[config.mk]
export PLATFORM = ihp-sg13g2
export DESIGN_NAME = valu_oprnd_issue
export DESIGN_NICKNAME = d
export VERILOG_FILES = /design/src/rtl/valu_oprnd_issue.sv
export SDC_FILE = /design/constraint.sdc
export NUM_CORES = 1
export LEC_CHECK = 0
export BUFFER_PORTS_ARGS = -buffer_cell sg13g2_buf_2
export CORE_UTILIZATION = 50
export CTS_BUF_LIST = sg13g2_buf_2 sg13g2_buf_4 sg13g2_buf_8
export DETAILED_ROUTE_END_ITERATION = 10
export PLACE_DENSITY = 0.83
export REMOVE_ABC_BUFFERS = 1
export SETUP_SLACK_MARGIN = 0.05
export SLEW_MARGIN = 20
export SYNTH_ARGS = -nofsm -noshare
export SYNTH_HDL_FRONTEND = slang
export SYNTH_SLANG_ARGS = --single-unit
[constraint.sdc]
create_clock -name clk -period 1.1 [get_ports clk]
set_input_delay 0.055 -clock clk [delete_from_list [all_inputs] [get_ports clk]]
set_output_delay 0.055 -clock clk [all_outputs]
set_load 0.02 [all_outputs]
[src/rtl/valu_oprnd_issue.sv]
// Operand issue stage for the VALU: mirrors A/B queue occupancy, pops operand pairs
// and presents them to the ALU over valid/ready. Optional macro: VALU_ISSUE_PIPE_EN.
module valu_oprnd_issue #(
    parameter int DATA_W = 32,
    parameter int QDEPTH = 5,
    parameter int VLEN_W = 6,
    localparam int CNT_W = $clog2(QDEPTH + 1)
) (
    input  logic              clk,
    input  logic              rstn,
    input  logic              start,
    input  logic [VLEN_W-1:0] vl,
    input  logic              enq_a,
    input  logic              enq_b,
    input  logic [DATA_W-1:0] data_a,
    input  logic [DATA_W-1:0] data_b,
    output logic              rd_a,
    output logic              rd_b,
    output logic [DATA_W-1:0] alu_a,
    output logic [DATA_W-1:0] alu_b,
    output logic              alu_valid,
    input  logic              alu_ready,
    output logic              alu_last,
    output logic              busy,
    output logic              done,
    output logic              err_ovf,
    output logic [1:0]        dbg_state,
    output logic [CNT_W-1:0]  dbg_cnt_a,
    output logic [CNT_W-1:0]  dbg_cnt_b
);

    // ALU handshake: a pair transfers on a rising edge where alu_valid && alu_ready;
    // once alu_valid is high, alu_a/alu_b/alu_last stay stable until that transfer.
    typedef enum logic [1:0] {
        IDLE  = 2'd0,
        REQ   = 2'd1,
        CAP   = 2'd2,
        ISSUE = 2'd3
    } state_t;

    state_t              state;
    logic [CNT_W-1:0]    cnt_a;
    logic [CNT_W-1:0]    cnt_b;
    logic [VLEN_W-1:0]   remaining;
    logic                can_read;
    logic                rd_fire;
    logic                start_acc;
    logic                full_a;
    logic                full_b;

    // The queue gives Write priority over Read, so never read during an enqueue.
    assign can_read  = (cnt_a != '0) && (cnt_b != '0) && !enq_a && !enq_b;
    assign start_acc = (state == IDLE) && start;
    assign full_a    = (cnt_a == CNT_W'(QDEPTH));
    assign full_b    = (cnt_b == CNT_W'(QDEPTH));

`ifdef VALU_ISSUE_PIPE_EN
    assign rd_fire = can_read &&
                     ((state == REQ) ||
                      ((state == ISSUE) && alu_ready && (remaining > VLEN_W'(1))));
`else
    assign rd_fire = can_read && (state == REQ);
`endif

    assign rd_a      = rd_fire;
    assign rd_b      = rd_fire;
    assign busy      = (state != IDLE);
    assign dbg_state = state;
    assign dbg_cnt_a = cnt_a;
    assign dbg_cnt_b = cnt_b;

    always_ff @(posedge clk or negedge rstn) begin
        if (!rstn) begin
            cnt_a <= '0;
        end else if (enq_a) begin
            if (!full_a) cnt_a <= cnt_a + CNT_W'(1);
        end else if (rd_fire) begin
            cnt_a <= cnt_a - CNT_W'(1);
        end
    end

    always_ff @(posedge clk or negedge rstn) begin
        if (!rstn) begin
            cnt_b <= '0;
        end else if (enq_b) begin
            if (!full_b) cnt_b <= cnt_b + CNT_W'(1);
        end else if (rd_fire) begin
            cnt_b <= cnt_b - CNT_W'(1);
        end
    end

    // A fresh overflow wins over the clear from an accepted start in the same cycle.
    always_ff @(posedge clk or negedge rstn) begin
        if (!rstn) begin
            err_ovf <= 1'b0;
        end else if ((enq_a && full_a) || (enq_b && full_b)) begin
            err_ovf <= 1'b1;
        end else if (start_acc) begin
            err_ovf <= 1'b0;
        end
    end

    always_ff @(posedge clk or negedge rstn) begin
        if (!rstn) begin
            state     <= IDLE;
            remaining <= '0;
            alu_a     <= '0;
            alu_b     <= '0;
            alu_valid <= 1'b0;
            alu_last  <= 1'b0;
            done      <= 1'b0;
        end else begin
            done <= 1'b0;
            case (state)
                IDLE: begin
                    if (start) begin
                        remaining <= vl;
                        if (vl == '0) begin
                            done <= 1'b1;
                        end else begin
                            state <= REQ;
                        end
                    end
                end
                REQ: begin
                    if (rd_fire) state <= CAP;
                end
                CAP: begin
                    alu_a     <= data_a;
                    alu_b     <= data_b;
                    alu_valid <= 1'b1;
                    alu_last  <= (remaining == VLEN_W'(1));
                    state     <= ISSUE;
                end
                ISSUE: begin
                    if (alu_ready) begin
                        remaining <= remaining - VLEN_W'(1);
                        alu_valid <= 1'b0;
                        alu_last  <= 1'b0;
                        if (remaining == VLEN_W'(1)) begin
                            done  <= 1'b1;
                            state <= IDLE;
                        end else if (rd_fire) begin
                            // only reachable with the pipelined issue path
                            state <= CAP;
                        end else begin
                            state <= REQ;
                        end
                    end
                end
                default: state <= IDLE;
            endcase
        end
    end

endmodule

==> results of run 1 <==
-- worst reg2reg max path: stages, from the launching register on --
cell,delay (ps)
dfrbpq_2,200
nor2b_1,160
buf_8,130
buf_1,150
buf_8,120
mux2_1,170
-- cells by family after synthesis --
kind of cell,Yosys count
flip-flops,82
AND/OR/NAND/NOR,62
multiplexers,65
buffers and inverters,27
AO/OA/AOI/OAI,38
XOR/XNOR,1
-- synth_stat cells (all sizes together), types with 4 or more instances --
library cell and number:
a22oi 5, nand2 9, mux2 65, a21oi 11
nor3 6, nand4 5, o21ai 18, nand2b 5
nor2b 4, buf 16, nor2 14, inv 11
dfrbpq 82, nor4 5, nand3 6
-- flip-flops by register name, indices dropped and copies added, names as in the netlist --
| signal | count |
|---|---|
| alu_b | 32 |
| err_ovf | 1 |
| alu_valid | 1 |
| remaining | 6 |
| done | 1 |
| dbg_cnt_a | 3 |
| dbg_cnt_b | 3 |
| alu_a | 32 |
| alu_last | 1 |
| dbg_state | 2 |
-- metrics by stage --
stage / hold WS [ps] / std cells / worst slack, ps / total power [mW] / setup TNS [ps]
after detailed placement: 231 / 455 / 40.2 / 10.3 / 0
after global placement: 223 / 455 / 65.8 / 10.2 / 0
final: 12.4 / 568 / -79.7 / 12.8 / -159
after global routing: 19.3 / 568 / -113 / 13.3 / -308
after floorplan: 127 / 259 / -1810 / 8.72 / -119300
after CTS: 3.18 / 565 / -6.51 / 12.5 / -6.51
-- how the worst min path moves through the flow --
| stage | from | end | slack [ps] | cells past startpoint |
|---|---|---|---|---|
| final | enq_b | dbg_state[1]$_DFFE_PN0P_ | 10 | 4 |
| after global routing | enq_b | dbg_state[1]$_DFFE_PN0P_ | 20 | 4 |
| after CTS | vl[1] | remaining[1]$_DFFE_PN0P_ | 3 | 4 |
| after detailed placement | alu_ready | dbg_state[1]$_DFFE_PN0P_ | 230 | 2 |
| after global placement | alu_ready | dbg_state[1]$_DFFE_PN0P_ | 220 | 2 |
| after floorplan | alu_ready | dbg_state[1]$_DFFE_PN0P_ | 130 | 1 |
-- per-layer routing --
layer,vias up,share of wire [%],track usage (%)
Metal1,1621,-,-
Metal2,1630,55,32.1
Metal3,112,42,16.8
Metal4,0,3.1,0.336
Metal5,-,0,0
-- timing repair --
item,in CTS,in global routing
hold buffers,74,1
hold endpoints to repair,76,1
endpoints found under the setup margin,17,47
setup buffers,5,5
resized for setup,7,9
pin swaps,0,3
-- final cells by class --
class / instances / area, sq um / share of cell area [%]
clock inverters: 14 / 76.2 / 0.777
flip-flops and latches: 82 / 4020 / 41.0
multi-input cells: 166 / 2150 / 22.0
clock buffers: 17 / 392 / 3.99
inverters: 11 / 59.9 / 0.610
repair buffers: 278 / 3110 / 31.7
-- where the power goes --
part | internal, mW | switching (mW)
Sequential | 5.97 | 0.604
Combinational | 2.01 | 2.25
Clock | 1.14 | 0.863
==> impl_results.md, run 1 <==
- Status: finished, violations left
- Failing checks: fanout limit, setup timing
- Max clock buf depth: 2
- Share of layout cells above drive strength 1: a little over a third
- Max-fanout violation count: 1
- Number of top-level pins: around 160
- Slowest cell on the critical path: nand4_1
- Crit Path Class: register to output pin
- Initial antenna violation count: 0
- Remaining antenna violation count after routing: 0
- HP Class: primary input to register
- Critical path depth in cells: 4
- Seq cells post-synth: ~80
- CP Data Arrival Time: roughly 1100 ps
- Simple-gate share of the synthesized area: ~8.9%
- Reg-to-Reg Start: dbg_state[1]$_DFFE_PN0P_
- Max-Cap Viols: 0
- Most frequent cells in the layout: buf_2 (163), dfrbpq_1 (79), dlygate4sd3_1 (75), mux2_1 (65), buf_1 (32)
- Die X: ~150 um
- Max Freq: between 800 and 900 MHz
- Setup-failing EPs final: 2
- DR WL Metal3: slightly below 8000 um
- R2R depth: 5
- Root buf cell: buf_4
- Die area: around 22000 sq um
- Final #Nets: roughly 630
- Tot GR Track Use: 11.8%
- N_diodes: 0
- Most used cell along the critical path: nor2_2
- Worst path top cell family by delay: simple AND/OR/NAND/NOR gates
- Final Hold Fails: 0
- Count of warnings emitted by yosys: 1
- RSZ-0062 raised after global routing: yes
- Worst Path Max Fanout: 5
- Cell Area, Synth: roughly 6400 sq um
- Die Ht: about 150 um
- Synth top area share: a little over three fifths
- Clock latency on the worst-skew pair: between 300 and 400 ps
- Mux cell area share after synthesis: between 10% and 20%
- Port bufs: around 150
- Compound-Gate Fraction of Synth Area: 5.80%
- Starting Density: 51.9%
- Metal4 WL: between 500 and 600 um
- Clk_skew: 7.80 ps
- Fill count: a little over 400
- Critical path startpoint: dbg_state[1]$_DFFE_PN0P_
- Minimum clock period: about 1200 ps
- Mapped Cells: 275
- Slew Viols, Final: 0
- Vias: about 3.4k
- Gpl congestion: around 0.57
- GR Overflow Total: 0
- Num Clock Sinks: 82
- Worst Setup EP: rd_a
- Post-synthesis sequential area ratio: between 60% and 70%
- LEAKAGE: 268 nW
- Drc violations: 0
- Top cells by area, synth: dfrbpq_1 (63%), mux2_1 (18%), o21ai_1 (2.5%), nor2_1 (1.6%), a21oi_1 (1.6%)
- FF-to-FF End: alu_b[23]$_DFFE_PN0P_
- Tapcells: 0
- Vias in the first global route: between 3k and 4k
- First-pass GRT wire length: between 20000 and 30000 um
- Top_reg_cell synth: dfrbpq_1
- Maximum number of pins on one net before global-route repair: 17
- Max-slew headroom: about nine tenths
- Most common cell after layout, fill and taps aside: buf_2
- CP Launch Type: register
- Avg Cell Area, Syn: 23.3 sq um
- Dpl hpwl: roughly 12000 um
- Post-synthesis xor/xnor area fraction: less than 1%
- Yosys top cell by area: dfrbpq_1
- WL/cell: around 34 um
- Worst R2R Setup Slack: ~40 ps
- TritonCTS clock tree: built
- Core region area: approximately 12000 sq um
- Critical path buffers and inverters: 1
- Routed length on Metal2: between 10000 and 15000 um
- Setup ws final: -79.7 ps
- Max H-tree Level: 4
- Largest family of logic cells by synthesized area: multiplexers
- VDD IR-drop max: around 10 mV
- Distinct cells, synth: 28
- CP peak stage delay: around 220 ps
- Routed vias/inst: roughly 5.9
- Power Density: 1310 nW/um^2
- Area after DPL: about 8000 sq um
- Layout area overhead: 53.0%
- Final Util: slightly below 80%
- Crit end category: output pin
- Drt initial violations: between 200 and 300
- Final Cycle Share: 107%
- WP data required: between 1000 and 1500 ps
- FP Rows: 29
- Measured slew at the worst slew-check pin: ~260 ps
- Crit-path cells: nor2_2, nand4_1, nor2_2, buf_8
- Routed wire length: roughly 19000 um
- Final Cell Area: 9810 sq um
- DRT Pass-1 Iters: 4
- Total CTS buffers: 17
- Clock slew at reported path FFs: roughly 30 ps
Note: power is estimated with default switching activity, not from simulation.
==> run 2, diff against run 1 <==
- BUFFER_PORTS_ARGS: -buffer_cell sg13g2_buf_2 -> default
- DONT_BUFFER_PORTS: default -> 1
- PLACE_DENSITY: 0.83 -> 0.68
==> impl_results.md, run 2 (synthesis results as in run 1) <==
- Clk_skew: between 3 and 4 ps
- Fill count: roughly 530
- Worst Path Max Fanout: 3
- Slew Viols, Final: 0
- Status: finished, violations left
- Most common cell after layout, fill and taps aside: dfrbpq_1
- Initial antenna violation count: 0
- Tapcells: 0
- Core region area: between 10000 and 15000 sq um
- LEAKAGE: between 300 and 400 nW
- Drc violations: 0
- GR Overflow Total: 0
- CP peak stage delay: 200 ps
- RSZ-0062 raised after global routing: yes
- Drt initial violations: 173
- Setup ws final: 21.6 ps
- Vias in the first global route: around 2.7k
- DRT Pass-1 Iters: 4
- Setup-failing EPs final: 0
- Slowest cell on the critical path: dfrbpq_2
- Most frequent cells in the layout: dfrbpq_1 (81), dlygate4sd3_1 (74), mux2_1 (65), buf_1 (30), inv_1 (25)
- Routed wire length: 14600 um
- Max Freq: ~900 MHz
- Final Util: around 67%
- Final Total Pwr: 11.6 mW
- N_diodes: 0
- Remaining antenna violation count after routing: 0
- Max-Cap Viols: 0
- Die Ht: ~150 um
- Clock slew at reported path FFs: around 40 ps
- VDD IR-drop max: ~26 mV
- First-pass GRT wire length: 21500 um
- Place WS: -29.9 ps
- Share of layout cells above drive strength 1: under 10%
- TritonCTS clock tree: built
- Tot GR Track Use: a little under a tenth
- CP Data Arrival Time: roughly 1000 ps
- Layout area overhead: 29.7%
- Largest registers: alu_a x32, alu_b x32, remaining x6
- Total CTS buffers: 17
- Vias: around 2.6k
- Routed vias/inst: 6.37
- Power Density: 1400 nW/um^2
- Crit-path cells: buf_8, nor2_2, nand4_1, nor2_2, buf_8
- WL/cell: approximately 36 um
- Failing checks: hold timing, fanout limit
- Root buf cell: buf_4
- Dpl hpwl: 9310 um
- Final #Nets: 471
- Hold WS: -174 ps
- Final TNS setup: 0 ps
- Max H-tree Level: 4
- Maximum number of pins on one net before global-route repair: a little over 80
- FP Rows: 29
- Max clock buf depth: 2
- HP Class: primary input to async pin
- CTS Hold Bufs: 74
- Die X: 148 um
- Max-slew headroom: between 90% and 100%
- CP Launch Type: register
- Crit Path Class: register to output pin
- Clock latency on the worst-skew pair: roughly 330 ps
- Starting Density: 51.9%
- Num Clock Sinks: 82
- Gpl congestion: 0.528
- Port bufs: 0
- Max-fanout violation count: 1
- Measured slew at the worst slew-check pin: between 200 and 250 ps
- WP data required: roughly 1000 ps
- Minimum clock period: about 1100 ps
- Die area: 22000 sq um
- Final Hold Fails: 82
- Number of top-level pins: between 150 and 200
- Crit end category: output pin
- Final Cycle Share: 98.0%
[run 2: cell types whose count changed in the layout (fill, tap and decap cells not counted), moves of 2 or more]
cell      delta
buf_1        -2
buf_8        -3
buf_2      -159
dfrbpq_1     +2
buf_4        +4
dfrbpq_2     -2
[run 2: worst max-delay path, delay by kind of cell, from the launching register on]
family	cells	cell delay, ps
AND/OR/NAND/NOR	3	310
flip-flops	1	200
buffers and inverters	2	190
[run 2: layout make-up]
| class | instances | area, sq um | area share [%] |
|---|---|---|---|
| flip-flops and latches | 82 | 4020 | 48.3 |
| multi-input cells | 166 | 2150 | 25.9 |
| repair buffers | 117 | 1620 | 19.5 |
| clock buffers | 17 | 392 | 4.71 |
| clock inverters | 14 | 76.2 | 0.916 |
| inverters | 11 | 59.9 | 0.720 |
[run 2: path summary, 6_finish.rpt]
path / start / end / slack (ps) / cells after the start
min in group clk: start / remaining[1]$_DFFE_PN0P_ / 30 / 5
max in group asynchronous: rstn / alu_a[12]$_DFFE_PN0P_ / 1170 / 0
worst min register to register: remaining[5]$_DFFE_PN0P_ / remaining[5]$_DFFE_PN0P_ / 310 / 2
worst max-delay path: dbg_state[1]$_DFFE_PN0P_ / rd_a / 20 / 5
worst min-delay path: rstn / remaining[4]$_DFFE_PN0P_ / -170 / 0
worst max register to register: dbg_state[1]$_DFFE_PN0P_ / remaining[3]$_DFFE_PN0P_ / 40 / 7
[run 2: per-layer routing]
metal / track usage (%) / wire length (um)
Metal2: 23.9 / 8070
Metal3: 13.6 / 6140
Metal4: 0.126 / 367
Metal5: 0 / 3
[run 2: timing repair]
item	in CTS	in global routing
setup buffers	8	2
endpoints found under the setup margin	38	53
cloned	0	0
hold endpoints to repair	164	82
resized for setup	10	9
pin swaps	3	2
[run 2: power by group]
group | switching (mW) | internal, mW
sequential | 1.39 | 5.98
clock | 0.815 | 1.13
combinational | 0.992 | 1.32
[run 2: metrics by stage]
step / area (sq um) / instances
finish: 8320 / 407
global route: 8320 / 407
CTS: 8270 / 407
detailed placement: 6490 / 294
global placement: 6490 / 294
floorplan: 6210 / 259
==> run 3, diff against run 2 <==
- ABC_AREA: default -> 1
- PLACE_DENSITY: 0.68 -> 0.69
- clock period: 1.1 -> 1.4 ns (I/O delays scaled with it)
==> impl_results.md, run 3 <==
- DR WL Metal3: roughly 6100 um
- Final Hold Fails: 82
- Final #Nets: around 470
- Gpl congestion: 0.510
- GR Layer Usage Metal3: a little over an eighth
- Share of layout cells above drive strength 1: a little under a tenth
- Critical path buffers and inverters: 2
- Final TNS setup: 0 ps
- Vias in the first global route: 2632
- Max-slew headroom: between 90% and 100%
- TritonCTS clock tree: built
- Top_reg_cell synth: dfrbpq_1
- Placed cells: between 300 and 400
- Starting Density: approximately half
- Die area: approximately 22000 sq um
- Vias: about 2.5k
- Layout area overhead: 27.6%
- Most common cell after layout, fill and taps aside: dfrbpq_1
- GR Util Metal4: 0%
- Port bufs: 0
- Minimum clock period: 1260 ps
- Die Ht: 148 um
- CP Data Arrival Time: roughly 1500 ps
- Crit-path cells: nand2b_1, buf_2, buf_1, mux2_1
- DRT Pass-1 Iters: 4
- Power Density: 1160 nW/um^2
- Final Cycle Share: around 90%
- Worst R2R Setup Slack: ~140 ps
- Top cells by area, synth: dfrbpq_1 (63%), mux2_1 (18%), nand2_1 (4.6%), nor2_1 (2.2%), nand3_1 (1.7%)
- GR Overflow Total: 0
- Core region area: ~12000 sq um
- R2R depth: 4
- Distinct cells, synth: 20
- Drt initial violations: between 100 and 150
- Non-Filler Instances: around 400
- Register Area: about 4000 sq um
- Final Cell Area: approximately 8200 sq um
- GR peak layer: Metal2
- Final Util: 66.1%
- Synth top area share: around 63%
- Cell Area, Synth: between 6000 and 7000 sq um
- Top-count cell post-synth: dfrbpq_1
- Root buf cell: buf_4
- Max H-tree Level: 4
- Crit end category: register
- Setup ws final: between 100 and 150 ps
- CP Launch Type: register
- Post-synthesis sequential area ratio: a little over three fifths
- Routed wire length: roughly 14000 um
- First-pass GRT wire length: approximately 21000 um
- CP peak stage delay: 320 ps
- Avg Cell Area, Syn: approximately 22 sq um
- Seq cells post-synth: 82
- Routed vias/inst: 6.08
- Max-fanout violation count: 1
- Drc violations: 0
- Metal4 WL: a little under 90 um
- Measured slew at the worst slew-check pin: 232 ps
- Max-Cap Viols: 0
- Slew Viols, Final: 0
- Clock latency on the worst-skew pair: 330 ps
- Status: finished, violations left
- Clock slew at reported path FFs: around 40 ps
- Max Freq: 791 MHz
- FP Rows: 29
- Die X: 148 um
- Metal2 Use GR: between 20% and 30%
- Tapcells: 0
- Reg-to-Reg Start: dbg_state[0]$_DFFE_PN0P_
- Place WS: around 150 ps
- Failing checks: hold timing, fanout limit
- Tot GR Track Use: 8.94%
- Routed length on Metal2: slightly below 8000 um
- HP Class: primary input to async pin
- Count of warnings emitted by yosys: 1
- Worst path top cell family by delay: buffers and inverters
- RSZ-0062 raised after global routing: no
- Final Total Pwr: around 9.5 mW
- Largest registers: alu_a x32, alu_b x32, remaining x6
- Remaining antenna violation count after routing: 0
- Slowest cell on the critical path: dfrbpq_1
- Setup-failing EPs final: 0
- WL/cell: between 30 and 40 um
- CTS Hold Bufs: between 70 and 80
- N_diodes: 0
- FF-to-FF End: alu_a[17]$_DFFE_PN0P_
- Maximum number of pins on one net before global-route repair: 83
- Dpl hpwl: roughly 8900 um
- Crit Path Class: register to register
- Hold WS: -164 ps
- Num Clock Sinks: between 80 and 90
- Clk_skew: 2.85 ps
- WP data required: ~1600 ps
- Yosys top cell by area: dfrbpq_1
- Initial antenna violation count: 0
- Most frequent cells in the layout: dfrbpq_1 (82), dlygate4sd3_1 (76), mux2_1 (64), nand2_1 (41), inv_1 (31)
- Fill count: around 530
- Number of top-level pins: 155
- Most frequent cells after synthesis: dfrbpq_1 (82), mux2_1 (64), nand2_1 (41)
- Mapped Cells: approximately 290
- VDD IR-drop max: approximately 17 mV
- Worst Path Max Fanout: 8
- Max clock buf depth: 2
- Total CTS buffers: 17
- Area after DPL: 6450 sq um
- Multi-input logic area: 2180 sq um
- LEAKAGE: roughly 340 nW
-- run 3: changes by cell type in the layout (fill, tap and decap cells not counted), sizes merged, moves of 4 or more --
cell   before  now
nor4        5    0
a22oi       5    0
buf        60   33
nand4       5    1
inv        25   35
xnor2       1    5
o21ai      18   10
nand2       9   49
nor2       14   22
nand3       6   12
-- run 3: cells by family (layout without fill, tap and decap cells) --
kind of cell    count (synthesis)  after routing  share of synthesized area, %
buf+inv                        29            144                          3.17
simple gates                   96             96                          12.2
xor+xnor                        5              5                          1.13
compound gates                 18             18                          2.55
flops                          82             82                          62.8
mux                            64             64                          18.1
-- run 3: how the worst max path moves through the flow --
stage	slack, ps	to	depth (start not counted)	startpoint
3_5_place_dp	150	alu_a[20]$_DFFE_PN0P_	4	dbg_state[0]$_DFFE_PN0P_
5_1_grt	60	alu_a[17]$_DFFE_PN0P_	4	dbg_state[0]$_DFFE_PN0P_
6_report	140	alu_a[17]$_DFFE_PN0P_	4	dbg_state[0]$_DFFE_PN0P_
2_1_floorplan	-790	alu_a[0]$_DFFE_PN0P_	2	dbg_state[1]$_DFFE_PN0P_
4_1_cts	140	alu_a[2]$_DFFE_PN0P_	4	dbg_state[0]$_DFFE_PN0P_
3_3_place_gp	200	alu_b[18]$_DFFE_PN0P_	4	dbg_state[0]$_DFFE_PN0P_
-- run 3: area by class of cell --
type	count	share of cell area [%]
repair buffers	92	16.8
flip-flops and latches	82	49.2
clock buffers	17	4.80
multi-input cells	183	26.7
inverters	21	1.62
clock inverters	14	0.933
-- run 3: timing repair --
item / 4_1_cts / 5_1_grt
setup buffers: 1 / 0
setup endpoints to repair: 2 / 1
resized for setup: 1 / 1
pin swaps: 0 / 0
endpoints found under the hold margin: 162 / 82
-- run 3: layer usage --
layer   vias to the layer above  part of all wire [%]
Metal3                       25                    43
Metal2                     1193                    56
Metal5                        -                     0
Metal1                     1270                     -
Metal4                        0                  0.61
-- run 3: power by group --
| part | switching (mW) | internal (mW) |
|---|---|---|
| clock network | 0.637 | 0.891 |
| logic | 0.845 | 1.13 |
| registers | 1.22 | 4.78 |
| total | 2.70 | 6.80 |
